==> src/rtl/spi_read_master_if.sv <==
// spi_read_master_if: request/response handshake between fetch logic and the SPI read master
interface spi_read_master_if;
    logic        req_valid;
    logic        req_ready;
    logic [15:0] req_addr;
    logic        rsp_valid;
    logic        rsp_ready;
    logic [7:0]  rsp_data;
    modport master (output req_valid, req_addr, rsp_ready, input req_ready, rsp_valid, rsp_data);
    modport slave  (input req_valid, req_addr, rsp_ready, output req_ready, rsp_valid, rsp_data);
endinterface

==> src/rtl/spi_read_master.sv <==
// spi_read_master: SPI mode-0 master fetching one byte per request via READ + 16-bit address
module spi_read_master #(
    parameter int         DIV = 2,
    parameter logic [7:0] CMD = 8'h03
) (
    input  logic               clk,
    input  logic               rst_n,
    spi_read_master_if.slave   bus,
    output logic               busy,
    output logic               spi_cs_n,
    output logic               spi_sck,
    output logic               spi_mosi,
    input  logic               spi_miso
);
    localparam int            DW   = (DIV > 1) ? $clog2(DIV) : 1;
    localparam logic [DW-1:0] DMAX = DW'(DIV - 1);
    typedef enum logic [2:0] {IDLE, SETUP, SHIFT, HOLD, RESP} state_t;
    state_t        state_q, state_d;
    logic [DW-1:0] div_q, div_d;
    logic [4:0]    cnt_q, cnt_d;
    logic [31:0]   sh_q, sh_d;
    logic [7:0]    rx_q, rx_d, rsp_data_q, rsp_data_d;
    logic          cs_n_q, cs_n_d, sck_q, sck_d, mosi_q, mosi_d, rsp_valid_q, rsp_valid_d;
    logic          tick;
    assign tick = div_q == DMAX;
    always_comb begin
        state_d     = state_q;
        div_d       = (state_q inside {SETUP, SHIFT, HOLD}) && !tick ? div_q + 1'b1 : '0;
        cnt_d       = cnt_q;
        sh_d        = sh_q;
        rx_d        = rx_q;
        rsp_data_d  = rsp_data_q;
        cs_n_d      = cs_n_q;
        sck_d       = sck_q;
        mosi_d      = mosi_q;
        rsp_valid_d = rsp_valid_q;
        case (state_q)
            IDLE: if (bus.req_valid) begin
                state_d = SETUP;
                cs_n_d  = 1'b0;
                sh_d    = {CMD, bus.req_addr, 8'h00};
                mosi_d  = CMD[7];
                cnt_d   = 5'd31;
            end
            SETUP: if (tick) begin
                state_d = SHIFT;
                sck_d   = 1'b1;
            end
            SHIFT: if (tick && !sck_q) begin
                sck_d = 1'b1;
                // cnt_q tracks the frame bit on MOSI; the last 8 rises carry the data byte
                if (cnt_q < 5'd8) rx_d = {rx_q[6:0], spi_miso};
            end else if (tick) begin
                sck_d = 1'b0;
                if (cnt_q == 5'd0) begin
                    mosi_d  = 1'b0;
                    state_d = HOLD;
                end else begin
                    cnt_d  = cnt_q - 5'd1;
                    sh_d   = sh_q << 1;
                    mosi_d = sh_q[30];
                end
            end
            HOLD: if (tick) begin
                state_d     = RESP;
                cs_n_d      = 1'b1;
                rsp_valid_d = 1'b1;
                rsp_data_d  = rx_q;
            end
            RESP: if (bus.rsp_ready) begin
                state_d     = IDLE;
                rsp_valid_d = 1'b0;
            end
            default: state_d = IDLE;
        endcase
    end
    always_ff @(posedge clk) begin
        if (!rst_n) begin
            state_q     <= IDLE;
            div_q       <= '0;
            cnt_q       <= '0;
            sh_q        <= '0;
            rx_q        <= '0;
            rsp_data_q  <= '0;
            cs_n_q      <= 1'b1;
            sck_q       <= 1'b0;
            mosi_q      <= 1'b0;
            rsp_valid_q <= 1'b0;
        end else begin
            state_q     <= state_d;
            div_q       <= div_d;
            cnt_q       <= cnt_d;
            sh_q        <= sh_d;
            rx_q        <= rx_d;
            rsp_data_q  <= rsp_data_d;
            cs_n_q      <= cs_n_d;
            sck_q       <= sck_d;
            mosi_q      <= mosi_d;
            rsp_valid_q <= rsp_valid_d;
        end
    end
    assign bus.req_ready = rst_n && state_q == IDLE;
    assign busy          = rst_n && state_q != IDLE;
    assign bus.rsp_valid = rsp_valid_q;
    assign bus.rsp_data  = rsp_data_q;
    assign spi_cs_n      = cs_n_q;
    assign spi_sck       = sck_q;
    assign spi_mosi      = mosi_q;
endmodule

==> src/flat_wrapper.sv <==
// flat-port wrapper written by rule: the top's interface ports become plain ports
module spi_read_master_flat 
#(
    parameter int         DIV = 2,
    parameter logic [7:0] CMD = 8'h03
)
  (clk, rst_n, busy, spi_cs_n, spi_sck, spi_mosi, spi_miso, bus_req_valid, bus_req_addr, bus_rsp_ready, bus_req_ready, bus_rsp_valid, bus_rsp_data);
  spi_read_master_if bus_i ();
  input  logic clk;
  input  logic rst_n;
  output logic busy;
  output logic spi_cs_n;
  output logic spi_sck;
  output logic spi_mosi;
  input  logic spi_miso;
  input wire logic [$bits(bus_i.req_valid)-1:0] bus_req_valid;
  input wire logic [$bits(bus_i.req_addr)-1:0] bus_req_addr;
  input wire logic [$bits(bus_i.rsp_ready)-1:0] bus_rsp_ready;
  output wire logic [$bits(bus_i.req_ready)-1:0] bus_req_ready;
  output wire logic [$bits(bus_i.rsp_valid)-1:0] bus_rsp_valid;
  output wire logic [$bits(bus_i.rsp_data)-1:0] bus_rsp_data;
  assign bus_i.req_valid = bus_req_valid;
  assign bus_i.req_addr = bus_req_addr;
  assign bus_i.rsp_ready = bus_rsp_ready;
  assign bus_req_ready = bus_i.req_ready;
  assign bus_rsp_valid = bus_i.rsp_valid;
  assign bus_rsp_data = bus_i.rsp_data;
  spi_read_master #(.DIV(DIV), .CMD(CMD)) u_core (.clk(clk), .rst_n(rst_n), .bus(bus_i), .busy(busy), .spi_cs_n(spi_cs_n), .spi_sck(spi_sck), .spi_mosi(spi_mosi), .spi_miso(spi_miso));
endmodule
==> config.mk <==
export PLATFORM = ihp-sg13g2
export DESIGN_NAME = spi_read_master_flat
export DESIGN_NICKNAME = d
export VERILOG_FILES = /design/src/rtl/spi_read_master_if.sv /design/src/rtl/spi_read_master.sv /design/src/flat_wrapper.sv
export SDC_FILE = /design/constraint.sdc
export NUM_CORES = 1
export LEC_CHECK = 0
export BUFFER_PORTS_ARGS = -buffer_cell sg13g2_buf_2
export CAP_MARGIN = 15
export CORE_ASPECT_RATIO = 0.9
export CORE_UTILIZATION = 55
export CTS_BUF_LIST = sg13g2_buf_2
export DETAILED_ROUTE_END_ITERATION = 8
export PLACE_DENSITY = 0.78
export SYNTH_ARGS = -nofsm -noshare
export SYNTH_HDL_FRONTEND = slang
export SYNTH_SLANG_ARGS = --single-unit
export TNS_END_PERCENT = 20
==> constraint.sdc <==
create_clock -name clk -period 1.81 [get_ports clk]
set_input_delay 0.0905 -clock clk [delete_from_list [all_inputs] [get_ports clk]]
set_output_delay 0.0905 -clock clk [all_outputs]
set_load 0.02 [all_outputs]
==> ihp-sg13g2_excerpts/config.mk <==
# Excerpt of ihp-sg13g2/config.mk
# A value set with ?= is a default, which the design's own settings replace.
export DONT_USE_CELLS += \
sg13g2_lgcp_1 \
sg13g2_sighold \
sg13g2_slgcp_1 \
sg13g2_dfrbp_2
export IO_PLACER_V ?= Metal2
export IO_PLACER_H ?= Metal3
export MIN_ROUTING_LAYER    ?= Metal2
export MAX_ROUTING_LAYER    ?= Metal5
==> ihp-sg13g2_excerpts/tech.lef <==
# Excerpt of ihp-sg13g2/lef/sg13g2_tech.lef
LAYER Metal2
  TYPE ROUTING ;
  DIRECTION VERTICAL ;
  PITCH 0.48 ;
  WIDTH 0.20 ;
END Metal2
LAYER Metal3
  TYPE ROUTING ;
  DIRECTION HORIZONTAL ;
  PITCH 0.42 ;
  WIDTH 0.20 ;
END Metal3
LAYER Metal4
  TYPE ROUTING ;
  DIRECTION VERTICAL ;
  PITCH 0.48 ;
  WIDTH 0.20 ;
END Metal4
LAYER Metal5
  TYPE ROUTING ;
  DIRECTION HORIZONTAL ;
  PITCH 0.42 ;
  WIDTH 0.20 ;
END Metal5
# Excerpt of ihp-sg13g2/lef/sg13g2_stdcell.lef
SITE CoreSite
  CLASS CORE ;
  SIZE 0.48 BY 3.78 ;
END CoreSite
==> ihp-sg13g2_excerpts/setRC.tcl <==
# Excerpt of ihp-sg13g2/setRC.tcl
# Resistance in kohm and capacitance in pF, per um of wire. Final timing uses extracted values instead.
set_layer_rc -layer Metal2 -resistance 2.53519E-03 -capacitance 1.69121E-04
set_layer_rc -layer Metal3 -resistance 1.54329E-03 -capacitance 1.82832E-04
set_layer_rc -layer Metal4 -resistance 6.31424E-04 -capacitance 1.66454E-04
set_layer_rc -layer Metal5 -resistance 6.84051E-04 -capacitance 8.57431E-05
set_wire_rc -signal -resistance 2.07259E-03 -capacitance 1.73072E-04
set_wire_rc -clock -resistance 2.48603E-03 -capacitance 1.44812E-04
==> ihp-sg13g2_excerpts/cells.lib <==
/* Parts of the Liberty data used for synthesis and timing (excerpt, values as in the source). It
   holds, for a selection of cell families, the type with the most total area after synthesis. It
   also covers part of the worst setup path after synthesis. Some of that path's arcs have their
   delay table, with only the index points near the path's slews and loads. Other cells, attributes
   and tables are omitted. */
/* ihp-sg13g2/lib/sg13g2_stdcell_typ_1p20V_25C.lib */
library (sg13g2_stdcell_typ_1p20V_25C) {
  delay_model : table_lookup;
  capacitive_load_unit (1,pf);
  leakage_power_unit : "1pW";
  time_unit : "1ns";
  voltage_unit : "1V";
  input_threshold_pct_fall : 50;
  input_threshold_pct_rise : 50;
  nom_temperature : 25;
  nom_voltage : 1.2;
  output_threshold_pct_fall : 50;
  output_threshold_pct_rise : 50;
  slew_lower_threshold_pct_fall : 20;
  slew_lower_threshold_pct_rise : 20;
  slew_upper_threshold_pct_fall : 80;
  slew_upper_threshold_pct_rise : 80;
  operating_conditions (sg13g2_stdcell_typ_1p20V_25C) {
    process : 1;
    temperature : 25;
    voltage : 1.2;
  }
  lu_table_template (TIMING_DELAY_7x7ds1) {
    variable_1 : input_net_transition;
    variable_2 : total_output_net_capacitance;
  }
  cell (sg13g2_a21oi_1) {
    area : 9.072;
    cell_leakage_power : 114.477;
    pin (Y) {
      direction : "output";
      function : "!((A1*A2)+B1)";
    }
    pin (A1) {
      direction : "input";
      capacitance : 0.00301392;
      rise_capacitance : 0.00298592;
      fall_capacitance : 0.00304192;
    }
    pin (A2) {
      direction : "input";
      capacitance : 0.00304949;
      rise_capacitance : 0.00309582;
      fall_capacitance : 0.00300316;
    }
    pin (B1) {
      direction : "input";
      capacitance : 0.00287829;
      rise_capacitance : 0.0029488;
      fall_capacitance : 0.00280779;
    }
  }
  cell (sg13g2_and2_1) {
    area : 9.072;
    cell_leakage_power : 137.61;
    pin (X) {
      direction : "output";
      function : "(A*B)";
    }
    pin (A) {
      direction : "input";
      capacitance : 0.00254256;
      rise_capacitance : 0.00254437;
      fall_capacitance : 0.00254074;
    }
    pin (B) {
      direction : "input";
      capacitance : 0.00253612;
      rise_capacitance : 0.0025895;
      fall_capacitance : 0.00248274;
    }
  }
  cell (sg13g2_buf_8) {
    area : 23.5872;
    pin (X) {
      direction : "output";
      function : "A";
      timing () {
        related_pin : "A";
        timing_sense : positive_unate;
        timing_type : combinational;
        cell_rise (TIMING_DELAY_7x7ds1) {
          index_1 ("0.0186, 0.0966, 0.174");
          index_2 ("0.001, 0.1872");
          values ( \
            "0.0558704, 0.128711", \
            "0.0936785, 0.167695", \
            "0.118276, 0.194256" \
          );
        }
      }
    }
    pin (A) {
      direction : "input";
      capacitance : 0.00856578;
      rise_capacitance : 0.00870885;
      fall_capacitance : 0.00842272;
    }
  }
  cell (sg13g2_dfrbpq_1) {
    area : 48.9888;
    cell_leakage_power : 510.516;
    pin (Q) {
      direction : "output";
      function : "IQ";
      timing () {
        related_pin : "CLK";
        timing_sense : non_unate;
        timing_type : rising_edge;
        cell_fall (TIMING_DELAY_7x7ds1) {
          index_1 ("0.0186, 0.0966");
          index_2 ("0.001, 0.0234, 0.039");
          values ( \
            "0.154285, 0.209118, 0.243731", \
            "0.191894, 0.246853, 0.281603" \
          );
        }
      }
    }
    pin (CLK) {
      direction : "input";
      capacitance : 0.00276968;
      rise_capacitance : 0.00296935;
      fall_capacitance : 0.00253673;
    }
    pin (D) {
      direction : "input";
      capacitance : 0.00141962;
      rise_capacitance : 0.00140953;
      fall_capacitance : 0.00142972;
    }
    pin (RESET_B) {
      direction : "input";
      capacitance : 0.00508666;
      rise_capacitance : 0.00509659;
      fall_capacitance : 0.00507838;
    }
    ff (IQ,IQN) {
      clear : "RESET_B'";
      clocked_on : "CLK";
      next_state : "D";
    }
  }
  cell (sg13g2_mux2_1) {
    area : 18.144;
    cell_leakage_power : 246.339;
    pin (X) {
      direction : "output";
      function : "(!S*A0)+(S*A1)";
    }
    pin (A0) {
      direction : "input";
      capacitance : 0.00278055;
      rise_capacitance : 0.00282301;
      fall_capacitance : 0.00273808;
    }
    pin (A1) {
      direction : "input";
      capacitance : 0.00288461;
      rise_capacitance : 0.0029269;
      fall_capacitance : 0.00284232;
    }
    pin (S) {
      direction : "input";
      capacitance : 0.00505031;
      rise_capacitance : 0.00509659;
      fall_capacitance : 0.00500403;
    }
  }
  cell (sg13g2_nand2_2) {
    area : 10.8864;
    pin (Y) {
      direction : "output";
      function : "!(A*B)";
      timing () {
        related_pin : "B";
        timing_sense : negative_unate;
        timing_type : combinational;
        cell_fall (TIMING_DELAY_7x7ds1) {
          index_1 ("0.0966, 0.174, 0.3294");
          index_2 ("0.001, 0.0468, 0.078");
          values ( \
            "0.0573555, 0.170153, 0.237361", \
            "0.0707263, 0.201703, 0.271956", \
            "0.0874377, 0.253501, 0.332187" \
          );
        }
      }
    }
    pin (A) {
      direction : "input";
      capacitance : 0.00559162;
      rise_capacitance : 0.00568422;
      fall_capacitance : 0.00549903;
    }
    pin (B) {
      direction : "input";
      capacitance : 0.00571313;
      rise_capacitance : 0.00595231;
      fall_capacitance : 0.00547395;
    }
  }
  cell (sg13g2_nor2_2) {
    area : 10.8864;
    pin (Y) {
      direction : "output";
      function : "!(A+B)";
      timing () {
        related_pin : "B";
        timing_sense : negative_unate;
        timing_type : combinational;
        cell_rise (TIMING_DELAY_7x7ds1) {
          index_1 ("0.0186, 0.0966");
          index_2 ("0.0234, 0.039, 0.0648");
          values ( \
            "0.0993172, 0.144975, 0.219761", \
            "0.133242, 0.179925, 0.255235" \
          );
        }
      }
    }
    pin (A) {
      direction : "input";
      capacitance : 0.00580332;
      rise_capacitance : 0.0057576;
      fall_capacitance : 0.00584904;
    }
    pin (B) {
      direction : "input";
      capacitance : 0.00560432;
      rise_capacitance : 0.00575112;
      fall_capacitance : 0.00545751;
    }
  }
  cell (sg13g2_o21ai_1) {
    area : 9.072;
    cell_leakage_power : 126.64;
    pin (Y) {
      direction : "output";
      function : "!((A1+A2)*B1)";
      timing () {
        related_pin : "A1";
        timing_sense : negative_unate;
        timing_type : combinational;
        cell_rise (TIMING_DELAY_7x7ds1) {
          index_1 ("0.0186, 0.0966, 0.174");
          index_2 ("0.001, 0.0234, 0.039");
          values ( \
            "0.0668415, 0.223627, 0.330984", \
            "0.0953483, 0.256032, 0.363672", \
            "0.113884, 0.283765, 0.391799" \
          );
        }
      }
    }
    pin (A1) {
      direction : "input";
      capacitance : 0.00337155;
      rise_capacitance : 0.00346418;
      fall_capacitance : 0.00327892;
    }
    pin (A2) {
      direction : "input";
      capacitance : 0.0033406;
      rise_capacitance : 0.00352754;
      fall_capacitance : 0.00315366;
    }
    pin (B1) {
      direction : "input";
      capacitance : 0.00320963;
      rise_capacitance : 0.00329962;
      fall_capacitance : 0.00311964;
    }
  }
}
# Word level (Yosys, flattened, before mapping)
# Cells that the tools add are included.
dict set report totals {
  register_bits 60
  inputBits 21
  word_cells 79
}
dict set report classes {
  n_addsub 2
  magnitude_cmp 1
  n_eq_ne 13
  muxes 30
  reduce_logical 23
}
# cell count
set op_table {}
lappend op_table {{2-to-1 mux 31 bit} 4}
lappend op_table {{one-hot mux 31 bit (2 select lines)} 1}
lappend op_table {{2-to-1 mux 3 bit} 7}
lappend op_table {{2-to-1 mux 5 bit} 4}
lappend op_table {{one-hot mux 3 bit (5 select lines)} 1}
lappend op_table {{AND reduction 3 bit} 4}
lappend op_table {{!= test 2 bit (second input constant)} 5}
lappend op_table {{one-hot mux 5 bit (2 select lines)} 1}
lappend op_table {{2-to-1 mux 1 bit} 8}
lappend op_table {{one-hot mux 1 bit (2 select lines)} 4}
lappend op_table {{nonzero test 2 bit} 4}
lappend op_table {{AND reduction 7 bit} 1}
lappend op_table {{== test 3 x 2 -> 1 bit (second input constant)} 2}
lappend op_table {{!= test 2 x 1 -> 1 bit (second input constant)} 3}
lappend op_table {{nonzero test 3 bit} 2}
lappend op_table {{logical NOT 5 bit} 1}
lappend op_table {{< comparator 5 x 4 -> 1 bit (second input constant)} 1}
lappend op_table {{AND reduction 5 bit} 1}
lappend op_table {{subtractor 5 x 1 -> 5 bit (second input constant)} 1}
lappend op_table {{logical AND 1 bit} 4}
lappend op_table {{AND reduction 2 bit} 2}
lappend op_table {{AND reduction 4 bit} 1}
lappend op_table {{== test 3 x 1 -> 1 bit (second input constant)} 1}
lappend op_table {{== test 3 bit (second input constant)} 1}
lappend op_table {{4 further kinds} 5}

# Depth between registers and ports, before layout
dict set report logic_depth {
  ltp_word 5
  mapped_depth 8
  depth_no_buf 4
}

# Worst setup path before layout
# No wires, ideal clock.
dict set report synth_path {
  kind {register to register}
  from {reg u_core.state_q[0]}
  to {reg u_core.sh_q[18]}
  setup_ns 0.122
  arrival_ns 0.962
  setup_slack_ns 0.726
  stages_incl_launch_ff 8
  path_buffers 3
  period_less_slack_ns 1.084
  path_cell_list {dfrbpq_1 buf_8 nor2_2 nand2_2 o21ai_1 buf_8 buf_8 mux2_1}
}
dict set report synth_via {
  elab_chain_len 3
  word_cells_on_any_way 9
  classes_between {5 x eq/ne; 1 x mux; 3 x reduce/logical}
}
# element line_no
set synth_lines {}
lappend synth_lines {{from (decl)} spi_read_master.sv:18} ;# state_t state_q, state_d;
lappend synth_lines {{from (signal assigned)} spi_read_master.sv:90} ;# state_q <= state_d;
lappend synth_lines {{== test 3 x 2 -> 1 bit / logical NOT 3 bit (equally long branches)} spi_read_master.sv:37} ;# case (state_q)
lappend synth_lines {{!= test 2 bit (no source line), or another cell as far along} --}
lappend synth_lines {{AND reduction 5 bit (no source line)} --}
lappend synth_lines {{to (signal assigned)} spi_read_master.sv:82} ;# sh_q <= '0;
lappend synth_lines {{to (signal assigned)} spi_read_master.sv:93} ;# sh_q <= sh_d;
lappend synth_lines {{to (decl)} spi_read_master.sv:21} ;# logic [31:0] sh_q, sh_d;
# Parallel ways exist; a longest one is shown, timed or not.
# A chain may end at the register's enable or synchronous reset.

# Worst setup path after layout
dict set report layout_path {
  from {reg u_core.state_q[1]}
  to {reg u_core.rsp_data_q[3], in the netlist u_core.bus.rsp_data[3]}
}
dict set report layout_via {
  elab_chain_len 2
}
# element line_no
set layout_lines {}
lappend layout_lines {{== test 3 x 2 -> 1 bit} spi_read_master.sv:37}
lappend layout_lines {{AND reduction 2 bit (no source line)} --}
lappend layout_lines {{to (signal assigned)} spi_read_master.sv:95} ;# rsp_data_q <= rsp_data_d;
lappend layout_lines {{to (decl)} spi_read_master.sv:22} ;# logic [7:0] rx_q, rx_d, rsp_data_q, rsp_data_d;
# No other way between the ends.

# The excerpt's cells in the synthesized netlist
# cell count total_area_um2
set synth_cells_by_type {}
lappend synth_cells_by_type {dfrbpq_1 52 2547.4}
lappend synth_cells_by_type {mux2_1 23 417.3}
lappend synth_cells_by_type {o21ai_1 42 381.0}
lappend synth_cells_by_type {a21oi_1 28 254.0}
lappend synth_cells_by_type {and2_1 25 226.8}
lappend synth_cells_by_type {buf_8 4 94.3}
lappend synth_cells_by_type {nand2_2 2 21.8}
lappend synth_cells_by_type {nor2_2 1 10.9}
lappend synth_cells_by_type {{types not in the excerpt (22)} 113 988.8}
lappend synth_cells_by_type {total 290 4942.4}

# Slew, load and delay along the worst setup path after synthesis
# No wires, ideal clock.
dict set report synth_path_start {
  kind {register to register}
  launch_clock_arrival_ns 0.0000
}
# cell arc edges in_slew_ns fanout output_load_pF arc_delay_ns
set synth_path_arcs {}
lappend synth_path_arcs {dfrbpq_1 {CLK -> Q} {rise -> fall} 0.0000 1 0.0084 0.1635}
lappend synth_path_arcs {buf_8 {A -> X} {fall -> fall} 0.0358 10 0.0336 0.0827}
lappend synth_path_arcs {nor2_2 {B -> Y} {fall -> rise} 0.0286 8 0.0268 0.1138}
lappend synth_path_arcs {nand2_2 {B -> Y} {rise -> fall} 0.1287 5 0.0164 0.1034}
lappend synth_path_arcs {o21ai_1 {A1 -> Y} {fall -> rise} 0.0707 1 0.0087 0.1407}
lappend synth_path_arcs {buf_8 {A -> X} {rise -> rise} 0.1291 10 0.0546 0.1256}
lappend synth_path_arcs {buf_8 {A -> X} {rise -> rise} 0.0446 10 0.0431 0.0850}
lappend synth_path_arcs {mux2_1 {S -> X} {rise -> fall} 0.0358 1 0.0014 0.1472}
dict set report synth_capture {
  arrival_ns 0.9619
  t_required_ns 1.6882
  setup_slack_ns 0.7263
}

==> flow_summary.yaml <==
synthesis:
  synth-simple-area-share_pct: 18.6
  ys_types: 30
  ys_warn_count: 1
  synthesis.area_um2: 4940
  synth_seq_area_share_pct: 51.5
  muxShareOfSynthArea_pct: 8.44
  ys_seq_elements: 52
  synth_xor_area_share_pct: 0.294
  avgSynthCellArea_um2: 17.0
  syn_inst: 290
  synth_comb_area_leader: "simple AND/OR/NAND/NOR gates"
  synth-compound-area-share_pct: 14.9
sta:
  min_period_ps: 1490
  fin_ws_ps: 320
  final_hold_viol_count: 0
  fmax_ghz: 0.671
  skew_ps: 15.9
  worstMarginPinSlew_ps: 464
  slew_viol_final: 0
  rsz0062_at_grt: "no"
  fin_crit_sh_pct: 82.3
  setup_viol: 0
  tns_ps: 0
  drv_fanout: 0
  maxSlewHeadroom_pct: 81.5
  holdWs_ps: 54.9
setup_path:
  critPathCaptureType: "flip-flop"
  worstSetupPathType: "reg -> reg"
  critical_path.max_fanout: 7
  cp_common_cell: "buf_1"
  worst_ep_arrival_time_ps: 1630
  crit_family: "simple AND/OR/NAND/NOR gates"
  slowest_delay_ps: 310
  cp_slowest_cell: "nor2_1"
  cp_cell_sequence: "buf_1 -> nand3b_1 -> nor2_1 -> buf_1 -> nand2_1 -> a21oi_1"
  crit_required_ps: 1950
  path_buf_inv: 2
  critPathLaunchType: "flip-flop"
placement:
  io_buffers: 34
  dpl_cell_area_um2: 5610
  dpl.hpwl_mm: 6.51
  place_congestion: 0.463
  place_ws_ps: 401
route:
  first_pass_iters: 4
  ant_nets: 0
  vias_per_cell: 5.63
  drc: 0
  wl_per_cell_um: 21.1
  first_iter_violations: 119
  vias: 2228
  totalWireLength_mm: 8.37
final_layout:
  mostFrequentLayoutCells: "dfrbpq_1 (52), tiehi (52), buf_2 (44)"
  utilization_pct: 66.3
  final_cell_area_um2: 5730
  drive_gt1_share_pct: 12.6
  layout.nets: 415
  area_delta_synth_final_pct: 15.9
  diodes: 0
pwr:
  p_per_area_nw_per_um2: 380
  leakagePower_nw: 206
  pwr-share-comb_pct: 9.8
  seqPwrFrac_pct: 74.4
  p_clk_share_pct: 15.9
  internal_power_mw: 1.79
  vdd_drop_max_mv: 5.53
  swShare_pct: 17.9
  switchingPower_mw: 0.389
min_path:
  holdCritPathClass: "in -> reg"
floorplan:
  die_y_um: 125
  coreArea_um2: 8640
  taps: 0
  io_pins: 35
  fp.dieArea_um2: 16900
  initial_core_util_pct: 57.2
  rows: 23
  die_w_um: 135
global_route:
  grt_antenna_before_repair: 0
  grtUsageTotal_pct: 7.22
  grt_max_degree: 9
  grt_pass1_vias: 2315
  grt_pass1_wl_mm: 13.9
  grt_overflow_total: 0
clock_network:
  cts_tree: "done"
  numCtsBuffers: 9
  clk_latency_ps: 270
  cts_root_buf: "buf_2"
  post-cts-setup-buffers: 0
  cts_buffer_depth: 2
  ctsHtreeMaxLevel: 3
  holdBufCountCts: 1
  path_clk_slew_ps: 80
  postCtsResizedCells: 0
  cts.sinks: 52
status:
  status: "finished, final reports clean"
flow_run:
  cap_violations: 0
cell type report:
type | instances | area (um^2)
flip-flops and latches | 52 | 2550
clock buffers | 9 | 81.6
tie cells | 52 | 377
inverters | 12 | 65.3
multi-input cells | 202 | 2090
clock inverters | 4 | 21.8
repair buffers | 65 | 544
fillers | 439 | 2910
metrics by stage:
stage,total power [mW],cells
after global routing,2.25,396
after detailed placement,1.86,382
after global placement,1.85,382
final,2.18,396
after CTS,2.18,396
after floorplan,1.81,341
per-layer routing:
| metal | GRT usage, % | vias up | wire [um] |
|---|---|---|---|
| Metal5 | 0 | - | 0 |
| Metal4 | 0.0548 | 0 | 203 |
| Metal3 | 11.9 | 45 | 3760 |
| Metal2 | 17.5 | 979 | 4400 |
| Metal1 | - | 1204 | - |
worst paths after layout:
| check | endpoint | depth (start not counted) | slack [ps] | from |
|---|---|---|---|---|
| hold reg to reg | u_core.bus.rsp_data[7]$_SDFFE_PN0P_ | 2 | 310 | u_core.rx_q[7]$_SDFFE_PN0P_ |
| hold / removal | u_core.state_q[2]$_SDFFE_PN0P_ | 4 | 50 | bus_rsp_ready |
| setup / recovery | u_core.bus.rsp_data[3]$_SDFFE_PN0P_ | 6 | 320 | u_core.state_q[1]$_SDFFE_PN0P_ |
| setup reg to reg | u_core.bus.rsp_data[3]$_SDFFE_PN0P_ | 6 | 320 | u_core.state_q[1]$_SDFFE_PN0P_ |
flip-flops by register name, indices dropped and copies added, names as in the netlist:
signal / count
u_core.bus.rsp_data: 8
u_core.bus.rsp_valid: 1
u_core.cnt_q: 5
u_core.div_q: 1
u_core.rx_q: 8
u_core.sh_q: 23
u_core.spi_cs_n: 1
u_core.spi_mosi: 1
u_core.spi_sck: 1
u_core.state_q: 3
synth_stat cells, drive strengths merged:
cell type / count / area share (%)
nand2: 22 / 3.4
nand4: 6 / 1.3
or2: 2 / 0.37
nor4: 1 / 0.22
buf: 23 / 4.7
o21ai: 42 / 7.7
nand3b: 3 / 0.77
tiehi: 1 / 0.15
a221oi: 5 / 1.5
a21o: 1 / 0.26
nor3: 5 / 1.2
dfrbpq: 52 / 52
and3: 1 / 0.26
or4: 1 / 0.29
inv: 12 / 1.3
nand2b: 2 / 0.37
or3: 2 / 0.51
nand3: 19 / 3.5
nor2: 11 / 1.7
a21oi: 29 / 5.4
and2: 25 / 4.6
xnor2: 1 / 0.29
mux2: 23 / 8.4
nor2b: 1 / 0.18
cells by family (layout without fill, tap and decap cells):
logic type,after synthesis,count (layout)
simple gates,101,101
mux,23,23
buf+inv,35,90
flops,52,52
compound gates,77,77
other cells,1,52
xor+xnor,1,1
worst register-to-register path: stages (launching register included):
cell      delay (ps)
dfrbpq_1         240
buf_1            180
nand3b_1         260
nor2_1           310
buf_1            210
nand2_1          100
a21oi_1           80
power groups by stage:
stage,combinational [mW],sequential (mW),clock [mW]
final,0.213,1.62,0.345
after global routing,0.239,1.62,0.397
after global placement,0.203,1.65,0
after floorplan,0.163,1.65,0
after detailed placement,0.208,1.65,0
after CTS,0.210,1.62,0.357
No activity file was read; power rests on OpenSTA's default activity.
